Note: the PDK is modified. The flow below ran on IHP SG13G2 with a modified .lib file, in which the cells' delays, pin capacitances and power were randomly rescaled. The results are therefore not those of the original IHP SG13G2. The other PDK files (.lef, .gds, wire RC) are unchanged.

### src/rtl/fifo_pkg.sv
// Shared constants and helpers for the parametrised synchronous FIFO.
package fifo_pkg;

  localparam int FIFO_DATA_W_DEF = 16;
  localparam int FIFO_DEPTH_DEF  = 8;

  // Index width for a power-of-two depth; never narrower than one bit.
  function automatic int fifo_addr_w(input int depth);
    return (depth > 1) ? $clog2(depth) : 1;
  endfunction

endpackage

### src/rtl/fifo_mem_2p.sv
// Simple dual-port storage: one write port, one registered read port.
// The array itself is never reset; only the read register clears.
module fifo_mem_2p #(
  parameter int DATA_W = 16,
  parameter int DEPTH  = 8,
  parameter int ADDR_W = 3
) (
  input  logic              clk,
  input  logic              rst_n,
  input  logic              we,
  input  logic [ADDR_W-1:0] waddr,
  input  logic [DATA_W-1:0] wdata,
  input  logic              re,
  input  logic [ADDR_W-1:0] raddr,
  output logic [DATA_W-1:0] rdata
);

  logic [DATA_W-1:0] mem_r [DEPTH];
  logic [DATA_W-1:0] rdata_r;

  // Storage write port.
  always_ff @(posedge clk) begin
    if (we) begin
      mem_r[waddr] <= wdata;
    end
  end

  // Read register holds its value when no read is accepted.
  always_ff @(posedge clk) begin
    if (!rst_n) begin
      rdata_r <= {DATA_W{1'b0}};
    end else if (re) begin
      rdata_r <= mem_r[raddr];
    end
  end

  assign rdata = rdata_r;

endmodule

### src/rtl/sync_fifo_param.sv
// Parametrised single-clock FIFO with occupancy count and threshold flags.
// Define SYNC_FIFO_ERR_EN to build the sticky overflow/underflow flags.
module sync_fifo_param
  import fifo_pkg::*;
#(
  parameter int DATA_W    = FIFO_DATA_W_DEF,
  parameter int DEPTH     = FIFO_DEPTH_DEF,
  parameter int AFULL_TH  = 6,
  parameter int AEMPTY_TH = 2
) (
  input  logic                           clk,
  input  logic                           rst_n,
  input  logic                           w_en,
  input  logic [DATA_W-1:0]              data_in,
  input  logic                           r_en,
  output logic [DATA_W-1:0]              data_out,
  output logic                           rd_valid,
  output logic                           full,
  output logic                           empty,
  output logic                           almost_full,
  output logic                           almost_empty,
  output logic [fifo_addr_w(DEPTH):0]    count,
  output logic                           overflow,
  output logic                           underflow
);

  localparam int ADDR_W = fifo_addr_w(DEPTH);
  localparam int CNT_W  = ADDR_W + 1;

  logic [CNT_W-1:0] wptr_r;
  logic [CNT_W-1:0] rptr_r;
  logic [CNT_W-1:0] count_r;
  logic             rd_valid_r;
  logic             wr_acc_s;
  logic             rd_acc_s;

  // Acceptance uses the registered flags only; no same-cycle bypass.
  assign wr_acc_s = w_en && !full;
  assign rd_acc_s = r_en && !empty;

  assign full         = (count_r == CNT_W'(DEPTH));
  assign empty        = (count_r == {CNT_W{1'b0}});
  assign almost_full  = (count_r >= CNT_W'(AFULL_TH));
  assign almost_empty = (count_r <= CNT_W'(AEMPTY_TH));
  assign count        = count_r;
  assign rd_valid     = rd_valid_r;

  // Pointer, occupancy and read-strobe state.
  always_ff @(posedge clk) begin
    if (!rst_n) begin
      wptr_r     <= {CNT_W{1'b0}};
      rptr_r     <= {CNT_W{1'b0}};
      count_r    <= {CNT_W{1'b0}};
      rd_valid_r <= 1'b0;
    end else begin
      if (wr_acc_s) begin
        wptr_r <= wptr_r + CNT_W'(1);
      end
      if (rd_acc_s) begin
        rptr_r <= rptr_r + CNT_W'(1);
      end
      case ({wr_acc_s, rd_acc_s})
        2'b10:   count_r <= count_r + CNT_W'(1);
        2'b01:   count_r <= count_r - CNT_W'(1);
        default: count_r <= count_r;
      endcase
      rd_valid_r <= rd_acc_s;
    end
  end

  fifo_mem_2p #(
    .DATA_W (DATA_W),
    .DEPTH  (DEPTH),
    .ADDR_W (ADDR_W)
  ) u_mem (
    .clk   (clk),
    .rst_n (rst_n),
    .we    (wr_acc_s && rst_n),
    .waddr (wptr_r[ADDR_W-1:0]),
    .wdata (data_in),
    .re    (rd_acc_s && rst_n),
    .raddr (rptr_r[ADDR_W-1:0]),
    .rdata (data_out)
  );

`ifdef SYNC_FIFO_ERR_EN
  logic overflow_r;
  logic underflow_r;

  // Sticky error flags; any rejected-while-full/empty request latches them.
  always_ff @(posedge clk) begin
    if (!rst_n) begin
      overflow_r  <= 1'b0;
      underflow_r <= 1'b0;
    end else begin
      overflow_r  <= overflow_r  || (w_en && full);
      underflow_r <= underflow_r || (r_en && empty);
    end
  end

  assign overflow  = overflow_r;
  assign underflow = underflow_r;
`else
  assign overflow  = 1'b0;
  assign underflow = 1'b0;
`endif

endmodule

### config.mk
export PLATFORM = ihp-sg13g2
export DESIGN_NAME = sync_fifo_param
export DESIGN_NICKNAME = d
export VERILOG_FILES = /design/src/rtl/fifo_pkg.sv /design/src/rtl/fifo_mem_2p.sv /design/src/rtl/sync_fifo_param.sv
export SDC_FILE = /design/constraint.sdc
export NUM_CORES = 1
export LEC_CHECK = 0
export BUFFER_PORTS_ARGS = -buffer_cell sg13g2_buf_2
export CELL_PAD_IN_SITES_DETAIL_PLACEMENT = 0
export CELL_PAD_IN_SITES_GLOBAL_PLACEMENT = 1
export CORE_ASPECT_RATIO = 0.5
export CORE_MARGIN = 20
export CORE_UTILIZATION = 45
export CTS_BUF_LIST = sg13g2_buf_8
export CTS_CLUSTER_DIAMETER = 40
export CTS_CLUSTER_SIZE = 7
export DETAILED_ROUTE_END_ITERATION = 6
export LIB_FILES = /design/modified/sg13g2_stdcell_typ_1p20V_25C.lib
export PLACE_DENSITY_LB_ADDON = 0.15
export SETUP_SLACK_MARGIN = 0.4
export SLEW_MARGIN = 20
export SYNTH_ARGS = -nofsm -noshare
export SYNTH_HDL_FRONTEND = slang
export SYNTH_HIERARCHICAL = 1
export SYNTH_SLANG_ARGS = --single-unit
### constraint.sdc
create_clock -name clk -period 1.5 [get_ports clk]
set_input_delay 0.075 -clock clk [delete_from_list [all_inputs] [get_ports clk]]
set_output_delay 0.075 -clock clk [all_outputs]
set_load 0.02 [all_outputs]
### ihp-sg13g2_excerpts/config.mk
# From ihp-sg13g2/config.mk (excerpt)
# A value set with ?= is a default, which the design's own settings replace.
export DONT_USE_CELLS += \
sg13g2_lgcp_1 \
sg13g2_sighold \
sg13g2_slgcp_1 \
sg13g2_dfrbp_2
export CORE_MARGIN ?= 17.5
export PLACE_DENSITY ?= 0.65
export MIN_ROUTING_LAYER    ?= Metal2
export MAX_ROUTING_LAYER    ?= Metal5
### ihp-sg13g2_excerpts/tech.lef
# From ihp-sg13g2/lef/sg13g2_tech.lef (excerpt)
LAYER Metal1
  TYPE ROUTING ;
  DIRECTION HORIZONTAL ;
  PITCH 0.42 ;
  WIDTH 0.16 ;
END Metal1
LAYER Metal2
  TYPE ROUTING ;
  DIRECTION VERTICAL ;
  PITCH 0.48 ;
  WIDTH 0.20 ;
END Metal2
LAYER Metal3
  TYPE ROUTING ;
  DIRECTION HORIZONTAL ;
  PITCH 0.42 ;
  WIDTH 0.20 ;
END Metal3
LAYER Metal4
  TYPE ROUTING ;
  DIRECTION VERTICAL ;
  PITCH 0.48 ;
  WIDTH 0.20 ;
END Metal4
LAYER Metal5
  TYPE ROUTING ;
  DIRECTION HORIZONTAL ;
  PITCH 0.42 ;
  WIDTH 0.20 ;
END Metal5
# From ihp-sg13g2/lef/sg13g2_stdcell.lef (excerpt)
SITE CoreSite
  CLASS CORE ;
  SIZE 0.48 BY 3.78 ;
END CoreSite
### ihp-sg13g2_excerpts/setRC.tcl
# From ihp-sg13g2/setRC.tcl (excerpt)
# kohm/um and pF/um, for estimates until the routed wires are extracted.
set_layer_rc -layer Metal2 -resistance 2.53519E-03 -capacitance 1.69121E-04
set_layer_rc -layer Metal3 -resistance 1.54329E-03 -capacitance 1.82832E-04
set_layer_rc -layer Metal4 -resistance 6.31424E-04 -capacitance 1.66454E-04
set_layer_rc -layer Metal5 -resistance 6.84051E-04 -capacitance 8.57431E-05
set_wire_rc -signal -resistance 2.07259E-03 -capacitance 1.73072E-04
set_wire_rc -clock -resistance 2.48603E-03 -capacitance 1.44812E-04
### ihp-sg13g2_excerpts/modified/cells.lib
/* Modified .lib (not the original IHP SG13G2 values) */
/* An excerpt, not the whole library; the values are the modified ones that the flow read. It holds,
   for a selection of cell families, the type with the most instances after synthesis of run 1. Some
   cells of the worst setup path after layout of run 1 are included. Some of that path's arcs have
   their delay table, with only the index points near the path's slews and loads. Of an arc's
   conditions, only those that set its delay on the path are kept. Further tables are examples, with
   their first few index points only. Other cells, attributes and tables are omitted. */
/* /design/modified/sg13g2_stdcell_typ_1p20V_25C.lib (modified) */
library (sg13g2_stdcell_typ_1p20V_25C) {
  delay_model : table_lookup;
  capacitive_load_unit (1,pf);
  leakage_power_unit : "1pW";
  time_unit : "1ns";
  voltage_unit : "1V";
  nom_voltage : 1.2;
  power_lut_template (POWER_7x7ds1) {
    variable_1 : input_transition_time;
    variable_2 : total_output_net_capacitance;
  }
  lu_table_template (TIMING_DELAY_7x7ds1) {
    variable_1 : input_net_transition;
    variable_2 : total_output_net_capacitance;
  }
  power_lut_template (passive_POWER_7x1ds1) {
    variable_1 : input_transition_time;
  }
  cell (sg13g2_a21o_1) {
    area : 12.7008;
    pin (X) {
      direction : "output";
      function : "((A1*A2)+B1)";
      max_capacitance : 0.3;
      timing () {
        related_pin : "A2";
        timing_sense : positive_unate;
        timing_type : combinational;
        when : "!B1";
        cell_fall (TIMING_DELAY_7x7ds1) {
          index_1 ("0.0186, 0.0966, 0.174");
          index_2 ("0.001, 0.0234, 0.039");
          values ( \
            "0.0603318, 0.0990198, 0.120728", \
            "0.0790824, 0.118165, 0.139836", \
            "0.0921318, 0.13204, 0.153889" \
          );
        }
      }
    }
    pin (A1) {
      direction : "input";
      capacitance : 0.00380461;
    }
    pin (A2) {
      direction : "input";
      capacitance : 0.00393028;
    }
    pin (B1) {
      direction : "input";
      capacitance : 0.00368428;
    }
  }
  cell (sg13g2_a21oi_1) {
    area : 9.072;
    cell_leakage_power : 154.544;
    pin (Y) {
      direction : "output";
      function : "!((A1*A2)+B1)";
      max_capacitance : 0.3;
    }
    pin (A1) {
      direction : "input";
      capacitance : 0.00421949;
    }
    pin (A2) {
      direction : "input";
      capacitance : 0.00426929;
    }
    pin (B1) {
      direction : "input";
      capacitance : 0.00402961;
    }
  }
  cell (sg13g2_and2_1) {
    area : 9.072;
    cell_leakage_power : 228.433;
    pin (X) {
      direction : "output";
      function : "(A*B)";
      max_capacitance : 0.3;
      timing () {
        related_pin : "A";
        timing_sense : positive_unate;
        timing_type : combinational;
        cell_rise (TIMING_DELAY_7x7ds1) {
          index_1 ("0.0186, 0.0966");
          index_2 ("0.001, 0.0234");
          values ( \
            "0.051712, 0.105364", \
            "0.07682, 0.131231" \
          );
        }
      }
    }
    pin (A) {
      direction : "input";
      capacitance : 0.00292394;
    }
    pin (B) {
      direction : "input";
      capacitance : 0.00291654;
    }
  }
  cell (sg13g2_buf_4) {
    area : 14.5152;
    pin (X) {
      direction : "output";
      function : "A";
      max_capacitance : 1.2;
      timing () {
        related_pin : "A";
        timing_sense : positive_unate;
        timing_type : combinational;
        cell_rise (TIMING_DELAY_7x7ds1) {
          index_1 ("0.0966, 0.174, 0.3294");
          index_2 ("0.001, 0.0936, 0.156");
          values ( \
            "0.0956777, 0.160951, 0.198175", \
            "0.120759, 0.188134, 0.225214", \
            "0.158114, 0.23005, 0.266192" \
          );
        }
      }
    }
    pin (A) {
      direction : "input";
      capacitance : 0.00388726;
    }
  }
  cell (sg13g2_buf_8) {
    area : 23.5872;
    cell_leakage_power : 1094.45;
    pin (X) {
      direction : "output";
      function : "A";
      max_capacitance : 2.4;
    }
    pin (A) {
      direction : "input";
      capacitance : 0.00899407;
    }
  }
  cell (sg13g2_dfrbpq_1) {
    area : 48.9888;
    cell_leakage_power : 857.667;
    pin (Q) {
      direction : "output";
      function : "IQ";
      max_capacitance : 0.3;
      timing () {
        related_pin : "CLK";
        timing_sense : non_unate;
        timing_type : rising_edge;
        cell_rise (TIMING_DELAY_7x7ds1) {
          index_1 ("0.0186, 0.0966");
          index_2 ("0.0234, 0.039");
          values ( \
            "0.150658, 0.180113", \
            "0.176597, 0.206131" \
          );
        }
      }
    }
    pin (CLK) {
      direction : "input";
      capacitance : 0.00312974;
      internal_power () {
        rise_power (passive_POWER_7x1ds1) {
          index_1 ("0.0186, 0.0966");
          values ( \
            "0.0102735, 0.00991427" \
          );
        }
      }
    }
    pin (D) {
      direction : "input";
      capacitance : 0.00160417;
    }
    pin (RESET_B) {
      direction : "input";
      capacitance : 0.00574793;
    }
    ff (IQ,IQN) {
      clear : "RESET_B'";
      clocked_on : "CLK";
      next_state : "D";
    }
  }
  cell (sg13g2_inv_1) {
    area : 5.4432;
    cell_leakage_power : 136.087;
    pin (Y) {
      direction : "output";
      function : "!(A)";
      max_capacitance : 0.3;
      timing () {
        related_pin : "A";
        timing_sense : negative_unate;
        timing_type : combinational;
        cell_rise (TIMING_DELAY_7x7ds1) {
          index_1 ("0.0186, 0.0966");
          index_2 ("0.001, 0.0234, 0.039");
          values ( \
            "0.0168631, 0.0696155, 0.105072", \
            "0.0326634, 0.104451, 0.14132" \
          );
        }
      }
    }
    pin (A) {
      direction : "input";
      capacitance : 0.0040431;
    }
  }
  cell (sg13g2_mux2_1) {
    area : 18.144;
    cell_leakage_power : 332.558;
    pin (X) {
      direction : "output";
      function : "(!S*A0)+(S*A1)";
      max_capacitance : 0.3;
      timing () {
        related_pin : "S";
        timing_sense : negative_unate;
        timing_type : combinational;
        when : "(A0 * !A1)";
        cell_fall (TIMING_DELAY_7x7ds1) {
          index_1 ("0.0186, 0.0966, 0.174");
          index_2 ("0.001, 0.0234, 0.039");
          values ( \
            "0.0845503, 0.124857, 0.146895", \
            "0.104915, 0.145178, 0.16729", \
            "0.117892, 0.158083, 0.180286" \
          );
        }
      }
      internal_power () {
        related_pin : "S";
        rise_power (POWER_7x7ds1) {
          index_1 ("0.0186, 0.0966");
          index_2 ("0.001, 0.0234, 0.039");
          values ( \
            "0.0132521, 0.0138078, 0.0138479", \
            "0.0131187, 0.0136462, 0.0137315" \
          );
        }
      }
    }
    pin (A0) {
      direction : "input";
      capacitance : 0.0035591;
    }
    pin (A1) {
      direction : "input";
      capacitance : 0.0036923;
    }
    pin (S) {
      direction : "input";
      capacitance : 0.0064644;
    }
  }
  cell (sg13g2_nand2b_1) {
    area : 9.072;
    cell_leakage_power : 128.618;
    pin (Y) {
      direction : "output";
      function : "!(!A_N*B)";
      max_capacitance : 0.3;
    }
    pin (A_N) {
      direction : "input";
      capacitance : 0.00233187;
    }
    pin (B) {
      direction : "input";
      capacitance : 0.00314638;
    }
  }
  cell (sg13g2_nand2b_2) {
    area : 14.5152;
    pin (Y) {
      direction : "output";
      function : "!(!A_N*B)";
      max_capacitance : 0.6;
      timing () {
        related_pin : "B";
        timing_sense : negative_unate;
        timing_type : combinational;
        cell_fall (TIMING_DELAY_7x7ds1) {
          index_1 ("0.0186, 0.0966, 0.174");
          index_2 ("0.001, 0.0468");
          values ( \
            "0.0162229, 0.0761666", \
            "0.0286436, 0.100522", \
            "0.0355436, 0.12169" \
          );
        }
      }
    }
    pin (A_N) {
      direction : "input";
      capacitance : 0.00228767;
    }
    pin (B) {
      direction : "input";
      capacitance : 0.00584029;
    }
  }
  cell (sg13g2_nor2_1) {
    area : 7.2576;
    cell_leakage_power : 135.165;
    pin (Y) {
      direction : "output";
      function : "!(A+B)";
      max_capacitance : 0.3;
    }
    pin (A) {
      direction : "input";
      capacitance : 0.00316231;
    }
    pin (B) {
      direction : "input";
      capacitance : 0.00303582;
    }
  }
  cell (sg13g2_nor3_1) {
    area : 9.072;
    pin (Y) {
      direction : "output";
      function : "!(A+B+C)";
      max_capacitance : 0.3;
      timing () {
        related_pin : "A";
        timing_sense : negative_unate;
        timing_type : combinational;
        cell_fall (TIMING_DELAY_7x7ds1) {
          index_1 ("0.0186, 0.0966");
          index_2 ("0.001, 0.0234");
          values ( \
            "0.0177939, 0.0503678", \
            "0.0377636, 0.0804307" \
          );
        }
      }
    }
    pin (A) {
      direction : "input";
      capacitance : 0.00313142;
    }
    pin (B) {
      direction : "input";
      capacitance : 0.00314315;
    }
    pin (C) {
      direction : "input";
      capacitance : 0.00301471;
    }
  }
  cell (sg13g2_o21ai_1) {
    area : 9.072;
    cell_leakage_power : 159.566;
    pin (Y) {
      direction : "output";
      function : "!((A1+A2)*B1)";
      max_capacitance : 0.3;
      timing () {
        related_pin : "A1";
        timing_sense : negative_unate;
        timing_type : combinational;
        cell_rise (TIMING_DELAY_7x7ds1) {
          index_1 ("0.0186, 0.0966, 0.174");
          index_2 ("0.001, 0.0234, 0.039");
          values ( \
            "0.0421101, 0.140885, 0.20852", \
            "0.0600694, 0.1613, 0.229113", \
            "0.0717469, 0.178772, 0.246833" \
          );
        }
      }
      internal_power () {
        related_pin : "B1";
        rise_power (POWER_7x7ds1) {
          index_1 ("0.0186, 0.0966");
          index_2 ("0.001, 0.0234");
          values ( \
            "0.00186423, 0.00242956", \
            "0.00169541, 0.00216974" \
          );
        }
      }
    }
    pin (A1) {
      direction : "input";
      capacitance : 0.0034727;
    }
    pin (A2) {
      direction : "input";
      capacitance : 0.00344082;
    }
    pin (B1) {
      direction : "input";
      capacitance : 0.00330592;
    }
  }
  cell (sg13g2_or3_1) {
    area : 12.7008;
    cell_leakage_power : 218.242;
    pin (X) {
      direction : "output";
      function : "(A+B+C)";
      max_capacitance : 0.3;
      timing () {
        related_pin : "A";
        timing_sense : positive_unate;
        timing_type : combinational;
        cell_rise (TIMING_DELAY_7x7ds1) {
          index_1 ("0.0186, 0.0966");
          index_2 ("0.001, 0.0234, 0.039");
          values ( \
            "0.0477717, 0.0978258, 0.130171", \
            "0.0780271, 0.128373, 0.160689" \
          );
        }
      }
    }
    pin (A) {
      direction : "input";
      capacitance : 0.00332061;
    }
    pin (B) {
      direction : "input";
      capacitance : 0.00323537;
    }
    pin (C) {
      direction : "input";
      capacitance : 0.00307594;
    }
  }
  cell (sg13g2_tiehi) {
    area : 7.2576;
    cell_leakage_power : 110.906;
    pin (L_HI) {
      direction : "output";
      function : "1";
    }
  }
  cell (sg13g2_xnor2_1) {
    area : 14.5152;
    cell_leakage_power : 257.092;
    pin (Y) {
      direction : "output";
      function : "!(A^B)";
      max_capacitance : 0.3;
      timing () {
        related_pin : "A";
        timing_sense : non_unate;
        timing_type : combinational;
        cell_rise (TIMING_DELAY_7x7ds1) {
          index_1 ("0.0186, 0.0966, 0.174");
          index_2 ("0.001, 0.0234, 0.039");
          values ( \
            "0.0391652, 0.134219, 0.19897", \
            "0.0589952, 0.15738, 0.222393", \
            "0.071314, 0.177384, 0.242959" \
          );
        }
      }
    }
    pin (A) {
      direction : "input";
      capacitance : 0.0075332;
    }
    pin (B) {
      direction : "input";
      capacitance : 0.00681834;
    }
  }
}
# results with the modified .lib
# == Use of the excerpt's cells after synthesis of run 1 ==
# synth_cell_usage
lib_cell,count,area_um2
dfrbpq_1,155,7593.3
mux2_1,124,2249.9
o21ai_1,83,753.0
nand2b_1,68,616.9
buf_8,26,613.3
a21oi_1,21,190.5
nor2_1,17,123.4
buf_4,9,130.6
and2_1,4,36.3
xnor2_1,3,43.5
a21o_1,3,38.1
inv_1,3,16.3
or3_1,2,25.4
nor3_1,2,18.1
tiehi,2,14.5
nand2b_2,1,14.5
types not in the excerpt (20),69,1181.2
all cells,592,13658.8

# == Slew, load and delay along the final worst setup path of run 1 ==
# Extracted parasitics: loads include the wires, and delays are computed at the effective capacitance, not at the whole load.
# layout_launch
path_type,register -> register
launch_clock_arrival_ns,0.2521
# layout_path_arcs
lib_cell,pins,edges,wire_delay_in_ns,input_transition_ns,fanout,load_cap_pF,cell_delay_ns
dfrbpq_1,CLK to Q,rise to rise,0.0000,0.0218,8,0.0308,0.1656
nor3_1,A to Y,rise to fall,0.0004,0.0888,3,0.0140,0.0600
a21o_1,A2 to X,fall to fall,0.0001,0.0428,3,0.0176,0.0948
nor2_1,B to Y,fall to rise,0.0001,0.0421,2,0.0129,0.0732
nand2b_2,B to Y,rise to fall,0.0001,0.0784,4,0.0154,0.0474
nor2_1,A to Y,fall to rise,0.0001,0.0384,5,0.0563,0.2362
buf_4,A to X,rise to rise,0.0008,0.2999,6,0.0563,0.1924
mux2_1,S to X,rise to fall,0.0020,0.0673,1,0.0036,0.1020
# layout_path_end
t_arrival_ns,1.2275
required_ns,1.6746
path_slack_ns,0.4472

# results with the modified .lib
==> results.json, run 1 <==
{
  "synth_cell_types": 36,
  "cts_tree": "built",
  "multi_input_area_um2": 5040,
  "area_growth_pct": 18.7,
  "num_rows": 31,
  "via_per_inst": 5.53,
  "stdcell_count": 857,
  "slew_headroom": 0.864,
  "ant_nets": 0,
  "required_ns": 1.67,
  "cts-root-buf": "buf_8",
  "port-buffer-count": 44,
  "hp-start": "data_in[10]",
  "synth.top_cell.area_share": 0.556,
  "cp_common_cell": "nor2_1",
  "grt_usage": 0.0671,
  "irDropWorstVdd_mv": 5.12,
  "drive_gt1_frac": 0.148,
  "grt_pass1_vias": 5171,
  "cts_made_buffers": 49,
  "fillers": 1467,
  "cp_slowest_cell": "nor2_1",
  "drc_errors": 0,
  "start_util": 0.474,
  "ctsHtreeMaxLevel": 5,
  "drt-pass1-iter-count": 4,
  "post-cts-setup-buffer-count": 0,
  "crit_family": "simple AND/OR/NAND/NOR gates",
  "place_area_um2": 14800,
  "hold_path.class": "input port to flop",
  "critPathArrivalTime_ns": 1.23,
  "routed_wl_um": 22800,
  "cpPeakStageDelay_ns": 0.24,
  "grt_max_degree": 17,
  "tightestPinTransition_ns": 0.340,
  "synth.most_common_cell": "dfrbpq_1",
  "hold_viol_final": 0,
  "period_needed_ns": 1.05,
  "rrSetupSlack_ns": 0.45,
  "p_per_area_nw_per_um2": 701,
  "final_core_util": 0.563,
  "dp_hpwl_um": 16300,
  "crit_fanout": 8,
  "cts.sinks": 155,
  "clkSlewWorstSetupHoldPaths_ns": 0.02,
  "initialDrtViolationCount": 203,
  "n_tap_cell": 0,
  "slew_violations": 0,
  "hold_depth": 2,
  "antenna_found_initial": 0,
  "setup_total_negative_slack_ns": 0,
  "leakagePower_nw": 1640,
  "vias": 4743,
  "overflow": 0,
  "synthCells": 592,
  "rsz0062_at_grt": "yes",
  "status": "finished with violations",
  "netlist_top_cells_count": "dfrbpq_1 (155), mux2_1 (124), o21ai_1 (83), nand2b_1 (68), buf_8 (26)",
  "syn_area_um2": 13700,
  "yosys_register_bits": 155,
  "r2r-end": "u_mem/mem_r[2][7]",
  "ys.flop_type": "dfrbpq_1",
  "die_h_um": 163,
  "critPathBufInv": 1,
  "ys_seq_area_frac": 0.556,
  "syn_area_per_cell_um2": 23.1,
  "die_area_um2": 46700,
  "rr_worst_depth": 7,
  "end_kind": "flop",
  "cp_cell_sequence": "nor3_1 -> a21o_1 -> nor2_1 -> nand2b_2 -> nor2_1 -> buf_4 -> mux2_1",
  "clk_latency_ns": 0.25,
  "gp_congestion": 0.483,
  "fanout_violations": 1,
  "fmax_ghz": 0.950,
  "final-seq-area_um2": 7590,
  "cts_buffer_depth": 3,
  "numPlacedInstances": 787,
  "finalNetCount": 874,
  "ios": 47,
  "cap_violations": 0,
  "grt_pass1_wl_um": 35700,
  "diodes": 0,
  "setup_viol": 0,
  "clock_skew_ns": 0.00546,
  "wl_per_cell_um": 26.7,
  "worstSetupPathType": "flop to flop",
  "min_to": "u_mem/mem_r[4][10]",
  "cp-start-kind": "flop",
  "netlist_top_cells_area": "dfrbpq_1 (56%), mux2_1 (16%), o21ai_1 (5.5%)",
  "crit-reg2reg-launch": "count[1]",
  "design_area_um2": 16200,
  "yosys_warnings": 4,
  "fin_crit_sh": 0.702,
  "die_x_um": 286,
  "yosysTopAreaCell": "dfrbpq_1",
  "violations": "max-fanout violations",
  "coreArea_um2": 28800
}
## registers in the layout, summed over array words and instances, names as in the netlist
name,flops
u_mem/mem_r,128
wptr_r,3
count,4
rptr_r,3
u_mem/rdata,16
rd_valid,1
## report_power, final
group          switching (mW)  internal [mW]  total (mW)
clock                    1.38           2.50        3.88
combinational           0.459          0.826        1.29
sequential              0.249           5.94        6.19
## cell usage in the layout (no fill, tap or decap)
cell type and instances:
a21o_1 3, a21oi_1 21, a21oi_2 1, a221oi_1 1, and2_1 4, and4_1 1
buf_1 37, buf_2 55, buf_4 6, buf_8 54, dfrbpq_1 155, dlygate4sd3_1 16
inv_1 8, inv_2 1, mux2_1 124, mux2_2 6, mux4_1 16, nand2_1 3
nand2_2 1, nand2b_1 68, nand2b_2 1, nand3_1 2, nand3b_1 1, nand4_1 1
nor2_1 16, nor2_2 1, nor2b_1 1, nor3_1 2, nor4_1 1, o21ai_1 83
or2_1 1, or2_2 1, or3_1 2, or4_1 1, tiehi 155, tielo 2
xnor2_1 3, xor2_1 2
## layout make-up
cell class                      count  share of cell area
Sequential cell                   155               0.468
Multi-Input combinational cell    368               0.311
Timing Repair Buffer              119              0.0761
Clock buffer                       49              0.0713
Tie cell                          157              0.0703
Clock inverter                      5             0.00168
Inverter                            4             0.00145
## metal layers
layer,global-route usage,up-vias,wire [µm]
Metal1,-,2575,-
Metal2,0.153,2120,11600
Metal3,0.119,48,10900
Metal4,0,0,342
Metal5,0,-,0
## cell families after synthesis
| family | Yosys count | share of synthesized area |
|---|---|---|
| compound gates | 109 | 0.0740 |
| flops | 155 | 0.556 |
| xor+xnor | 5 | 0.00531 |
| buf+inv | 66 | 0.0736 |
| mux | 146 | 0.218 |
| simple gates | 108 | 0.0715 |
| other cells | 3 | 0.00159 |
## worst max-delay path by stage
stage / startpoint / slack (ns) / depth (start not counted) / endpoint
floorplan: count[2] / 0.60 / 9 / u_mem/mem_r[7][10]
global placement: rst_n / 0.40 / 7 / u_mem/rdata[11]
detailed placement: rst_n / 0.40 / 7 / u_mem/rdata[10]
CTS: count[1] / 0.41 / 7 / u_mem/mem_r[7][12]
global route: count[1] / 0.35 / 7 / u_mem/mem_r[2][7]
finish: count[1] / 0.45 / 7 / u_mem/mem_r[2][7]
## metrics by stage
step	power, mW	hold WS, ns	setup slack (ns)
5_1_grt	11.8	0.00459	0.353
4_1_cts	11.4	0.00456	0.408
3_5_place_dp	7.50	0.199	0.397
2_1_floorplan	7.24	0.139	0.605
6_report	11.4	0.0204	0.447
3_3_place_gp	7.48	0.198	0.401
## what timing repair did
item                       CTS  global route
setup endpoints to repair    3            61
hold buffers                15             1
hold endpoints to repair    76             1
resized for setup            1             4
pin swaps                    0             0
(Power assumes the default switching activity.)
==> run 2, diff against run 1 <==
- clock period: 1.5 -> 0.85 ns (I/O delays scaled with it)
# results with the modified .lib
==> run 2 against run 1 <==
Net effect: the run still ends with max-fanout violations unresolved; hold slack better by 0.0045 ns; combinational power is 120% higher; count of clock-buffer cells in the layout did not move; sequential cell count stayed put; sequential power increased by 76%; clock skew increased by 0.00099 ns; global-route usage rose by 0.097 points; largest cell class unchanged; register-to-register slack got worse by 0.42 ns; setup slack lost 0.42 ns; critical path depth increased by 3.
==> results.json, run 2 (synthesis results as in run 1) <==
{
  "status": "finished with violations",
  "violations": "max-fanout violations",
  "hold_path.class": "input port to flop",
  "cp_slowest_cell": "dfrbpq_2",
  "rrSetupSlack_ns": 0.03,
  "largest_register_ffs": 128,
  "cp_cell_sequence": "buf_8 -> nor3_2 -> a21o_1 -> nor2_2 -> nand2b_2 -> buf_1 -> nor2_2 -> buf_8 -> buf_8 -> mux2_1",
  "ctsHtreeMaxLevel": 5,
  "drive_gt1_frac": 0.239,
  "n_tap_cell": 0,
  "hold_depth": 4,
  "fin_crit_sh": 0.963,
  "fanout_violations": 1,
  "hp-start": "w_en",
  "hold_viol_final": 0,
  "metal4_length_um": 242,
  "irDropWorstVdd_mv": 21.8,
  "port-buffer-count": 44,
  "cp_common_cell": "buf_8",
  "grt_usage": 0.0681,
  "overflow": 0,
  "wl_per_cell_um": 25.7,
  "crit_family": "buffers and inverters",
  "min_to": "count[2]",
  "fmax_ghz": 1.22,
  "clk_latency_ns": 0.25,
  "pwr-share-comb": 0.136,
  "p_int_mw": 16.8,
  "coreArea_um2": 28800,
  "cts_made_buffers": 49,
  "critPathArrivalTime_ns": 0.99,
  "num_rows": 31,
  "initialDrtViolationCount": 152,
  "period_needed_ns": 0.819,
  "required_ns": 1.02,
  "rr_worst_depth": 10,
  "area_growth_pct": 34.1,
  "diodes": 0,
  "via_per_inst": 5.31,
  "slew_headroom": 0.920,
  "p_total_mw": 20.6,
  "cap_violations": 0,
  "die_h_um": 163,
  "vias": 4886,
  "leakagePower_nw": 1480,
  "crit-reg2reg-launch": "count[0]",
  "pwr-share-clk": 0.333,
  "r2r-end": "u_mem/mem_r[6][15]",
  "cp-start-kind": "flop",
  "pre_cts_slack_ns": -0.0954,
  "end_kind": "flop",
  "crit_fanout": 6,
  "antenna_found_initial": 0,
  "clkSlewWorstSetupHoldPaths_ns": 0.02,
  "dp_hpwl_um": 16600,
  "p_sw_frac": 0.185,
  "ios": 47,
  "fillers": 1339,
  "ant_nets": 0,
  "crit_start": "count[0]",
  "grt_pass1_vias": 5338,
  "final_core_util": 0.636,
  "wl_metal3_um": 11300,
  "drt-pass1-iter-count": 4,
  "cts_buffer_depth": 3,
  "seq_power_share": 0.530,
  "drc_errors": 0,
  "worstSetupPathType": "flop to flop",
  "start_util": 0.474,
  "setup_ws_ns": 0.0310,
  "critPathBufInv": 4,
  "slew_violations": 0,
  "drt-metal2-wl_um": 12200,
  "setup_viol": 0,
  "power.switching_mw": 3.80,
  "p_per_area_nw_per_um2": 1120,
  "die_area_um2": 46700,
  "routed_wl_um": 23700,
  "clock_skew_ns": 0.00645,
  "cts-root-buf": "buf_8",
  "layout_commonest_cell": "tiehi",
  "cts.sinks": 155,
  "finalNetCount": 935,
  "final_cell_mix": "tiehi (155), dfrbpq_1 (133), mux2_1 (124)",
  "gp_congestion": 0.489,
  "tightestPinTransition_ns": 0.200,
  "grt_pass1_wl_um": 36400,
  "cpPeakStageDelay_ns": 0.13,
  "regMostFlops": "u_mem/mem_r",
  "cts_tree": "built",
  "whs_ns": 0.0248,
  "setup_total_negative_slack_ns": 0,
  "die_x_um": 286,
  "rsz0062_at_grt": "yes",
  "grt_max_degree": 17
}
run 2: changes by cell type in the layout (fill, tap and decap cells not counted), sizes merged:
cell and delta:
buf +61, inv +2
run 2: power by group through the flow:
stage	Combinational, mW	Sequential (mW)	Clock [mW]
2_1_floorplan	1.94	10.9	0
3_3_place_gp	2.30	10.9	0
3_5_place_dp	2.32	11.0	0
4_1_cts	2.71	10.9	6.92
5_1_grt	3.00	11.0	7.23
6_report	2.80	10.9	6.86
run 2: cell type report:
type / instances / area [µm²] / share of cell area
Timing Repair Buffer: 180 / 3180 / 0.174
Multi-Input combinational cell: 368 / 5130 / 0.280
Clock inverter: 7 / 38.1 / 0.00208
Tie cell: 157 / 1140 / 0.0622
Clock buffer: 49 / 1160 / 0.0631
Sequential cell: 155 / 7630 / 0.417
Inverter: 4 / 34.5 / 0.00188
run 2: through the flow:
stage               instances  area, µm²
floorplan                 746      15000
global placement          805      15200
detailed placement        806      15200
CTS                       910      18000
global route              920      18300
finish                    920      18300
run 2: how the worst max path moves through the flow:
stage / to / slack, ns / cells past startpoint
6_report: u_mem/mem_r[6][15] / 0.03 / 10
5_1_grt: u_mem/mem_r[6][5] / -0.01 / 10
4_1_cts: u_mem/mem_r[0][15] / 0.02 / 8
3_5_place_dp: u_mem/rdata[9] / -0.1 / 6
3_3_place_gp: u_mem/mem_r[4][15] / -0.009 / 8
2_1_floorplan: u_mem/mem_r[0][10] / 0.04 / 9
run 2: per-layer routing:
metal / vias up / share of wire / GRT usage
Metal1: 2702 / - / -
Metal2: 2138 / 0.51 / 0.154
Metal3: 46 / 0.48 / 0.121
Metal4: 0 / 0.010 / 0
Metal5: - / 0 / 0
run 2: worst register-to-register path, stage by stage (launching register included):
cell	delay [ns]
dfrbpq_2	0.13
buf_8	0.06
nor3_2	0.03
a21o_1	0.07
nor2_2	0.05
nand2b_2	0.04
buf_1	0.06
nor2_2	0.04
buf_8	0.08
buf_8	0.07
mux2_1	0.10
run 2: what timing repair did:
item,4_1_cts,5_1_grt
hold buffers,15,1
gates cloned,0,0
gates resized for setup,140,21
endpoints found under the setup margin,180,180
pin swaps,21,9
hold endpoints to repair,129,8
setup buffers,33,9
==> run 3, diff against run 2 <==
- PLACE_DENSITY_LB_ADDON: 0.15 -> 0.25
# results with the modified .lib
==> run 3 against run 2 <==
Net effect: the run still ends with max-fanout violations unresolved; combinational power decreased by 2%; sequential cell count unchanged; final cell count fell by 0.22%; first-iteration DRC count is 26% higher; non-clock buffer count fell by 2; critical path type unchanged; largest power group unchanged.
==> results.json, run 3 (synthesis results as in run 1) <==
{
  "status": "finished with violations",
  "violations": "max-fanout violations",
  "worstSetupPathType": "flop to flop",
  "irDropWorstVdd_mv": 9.64,
  "rrSetupSlack_ns": 0.08,
  "grt_max_degree": 17,
  "hold_depth": 4,
  "largest_register_ffs": 128,
  "regMostFlops": "u_mem/mem_r",
  "clkSlewWorstSetupHoldPaths_ns": 0.02,
  "period_needed_ns": 0.773,
  "ant_nets": 0,
  "leakagePower_nw": 1510,
  "routed_wl_um": 23300,
  "hold_path.class": "input port to flop",
  "setup_total_negative_slack_ns": 0,
  "cap_violations": 0,
  "num_rows": 31,
  "cts_buffer_depth": 3,
  "p_per_area_nw_per_um2": 1150,
  "crit_fanout": 6,
  "cp_cell_sequence": "nor3_2 -> a21o_1 -> nor2_2 -> nand2b_2 -> or3_2 -> buf_8 -> mux2_2",
  "ctsHtreeMaxLevel": 5,
  "setup_viol": 0,
  "power.switching_mw": 3.77,
  "rsz0062_at_grt": "yes",
  "die_h_um": 163,
  "ios": 47,
  "fanout_violations": 1,
  "min_to": "count[2]",
  "rr_worst_depth": 7,
  "p_int_mw": 16.7,
  "slew_headroom": 0.909,
  "vias": 4935,
  "drive_gt1_frac": 0.230,
  "cts_made_buffers": 49,
  "end_kind": "flop",
  "via_per_inst": 5.38,
  "port-buffer-count": 44,
  "grt_usage": 0.0679,
  "cts-root-buf": "buf_8",
  "start_util": 0.474,
  "drc_errors": 0,
  "wl_per_cell_um": 25.4,
  "overflow": 0,
  "clk_latency_ns": 0.25,
  "r2r-end": "u_mem/mem_r[0][0]",
  "p_total_mw": 20.5,
  "die_area_um2": 46700,
  "finalNetCount": 933,
  "grt_pass1_vias": 5433,
  "final_cell_mix": "tiehi (155), dfrbpq_1 (133), mux2_1 (124)",
  "initialDrtViolationCount": 192,
  "gp_congestion": 0.481,
  "p_sw_frac": 0.184,
  "dp_hpwl_um": 16400,
  "cp_slowest_cell": "or3_2",
  "fin_crit_sh": 0.909,
  "fillers": 1377,
  "critPathArrivalTime_ns": 0.94,
  "antenna_found_initial": 0,
  "diodes": 0,
  "required_ns": 1.02,
  "clock_skew_ns": 0.00458,
  "area_growth_pct": 30.6,
  "n_tap_cell": 0,
  "layout_commonest_cell": "tiehi",
  "crit-reg2reg-launch": "count[2]",
  "cts_tree": "built",
  "hold_viol_final": 0,
  "cpPeakStageDelay_ns": 0.19,
  "die_x_um": 286,
  "hp-start": "w_en",
  "pwr-share-clk": 0.332,
  "fmax_ghz": 1.29,
  "seq_power_share": 0.533,
  "slew_violations": 0,
  "drt-pass1-iter-count": 4,
  "coreArea_um2": 28800,
  "cp-start-kind": "flop",
  "grt_pass1_wl_um": 36800,
  "multi_input_area_um2": 5110,
  "final-seq-area_um2": 7630,
  "cts.sinks": 155,
  "tightestPinTransition_ns": 0.229,
  "pwr-share-comb": 0.134
}
## run 3: cell count changes in the layout (fill, tap and decap cells not counted), sizes merged
| cell | delta |
|---|---|
| buf | -4 |
| dlygate4sd3 | +2 |
## run 3: worst max-delay path, delay by kind of cell, from the launching register on
| family | cells | cell delay [ns] |
|---|---|---|
| simple gates | 4 | 0.31 |
| flops | 1 | 0.13 |
| buf+inv | 1 | 0.10 |
| mux | 1 | 0.08 |
| compound gates | 1 | 0.07 |
## run 3: layout make-up
class                           instances  area share
Sequential cell                       155       0.428
Inverter                                4     0.00193
Clock buffer                           49      0.0648
Multi-Input combinational cell        368       0.286
Timing Repair Buffer                  178       0.153
Clock inverter                          7     0.00214
Tie cell                              157      0.0639
## run 3: how the worst max path moves through the flow
stage | startpoint | end | slack [ns]
5_1_grt | count[2] | u_mem/mem_r[6][5] | 0.03
4_1_cts | count[1] | empty | 0.06
3_5_place_dp | count[0] | u_mem/mem_r[4][9] | 0.03
2_1_floorplan | count[2] | u_mem/mem_r[0][10] | 0.04
6_report | count[2] | u_mem/mem_r[0][0] | 0.08
3_3_place_gp | count[0] | u_mem/mem_r[4][9] | 0.02
## run 3: what timing repair did
action                                 CTS  global route
resized for setup                      130            13
pin swaps                               15            13
hold buffers                            18             0
setup endpoints to repair              179           180
setup buffers                           31             8
gates cloned                             0             0
endpoints found under the hold margin  132             0
## run 3: power by group through the flow
stage          registers, mW  clock network [mW]  logic [mW]
6_report                10.9                6.81        2.75
5_1_grt                 11.0                7.20        2.96
4_1_cts                 10.9                6.87        2.71
3_5_place_dp            11.0                   0        2.30
3_3_place_gp            11.0                   0        2.27
2_1_floorplan           10.9                   0        1.94
## run 3: metal layers
metal / vias to the layer above / global-route usage / routed length [µm]
Metal1: 2700 / - / -
Metal2: 2182 / 0.158 / 12100
Metal3: 47 / 0.118 / 11000
Metal4: 6 / 0.000189 / 206
Metal5: - / 0 / 17
## run 3: stage by stage
| step | hold WS [ns] | cells | setup WS [ns] | area (µm²) | util |
|---|---|---|---|---|---|
| global placement | 0.198 | 802 | 0.0216 | 15000 | 0.520 |
| finish | 0.0199 | 918 | 0.0769 | 17800 | 0.620 |
| floorplan | 0.102 | 746 | 0.0438 | 15000 | - |
| global route | 0.0127 | 918 | 0.0326 | 17800 | 0.620 |
| CTS | 0.00375 | 910 | 0.0634 | 17700 | 0.614 |
| detailed placement | 0.199 | 805 | 0.0271 | 15000 | 0.521 |
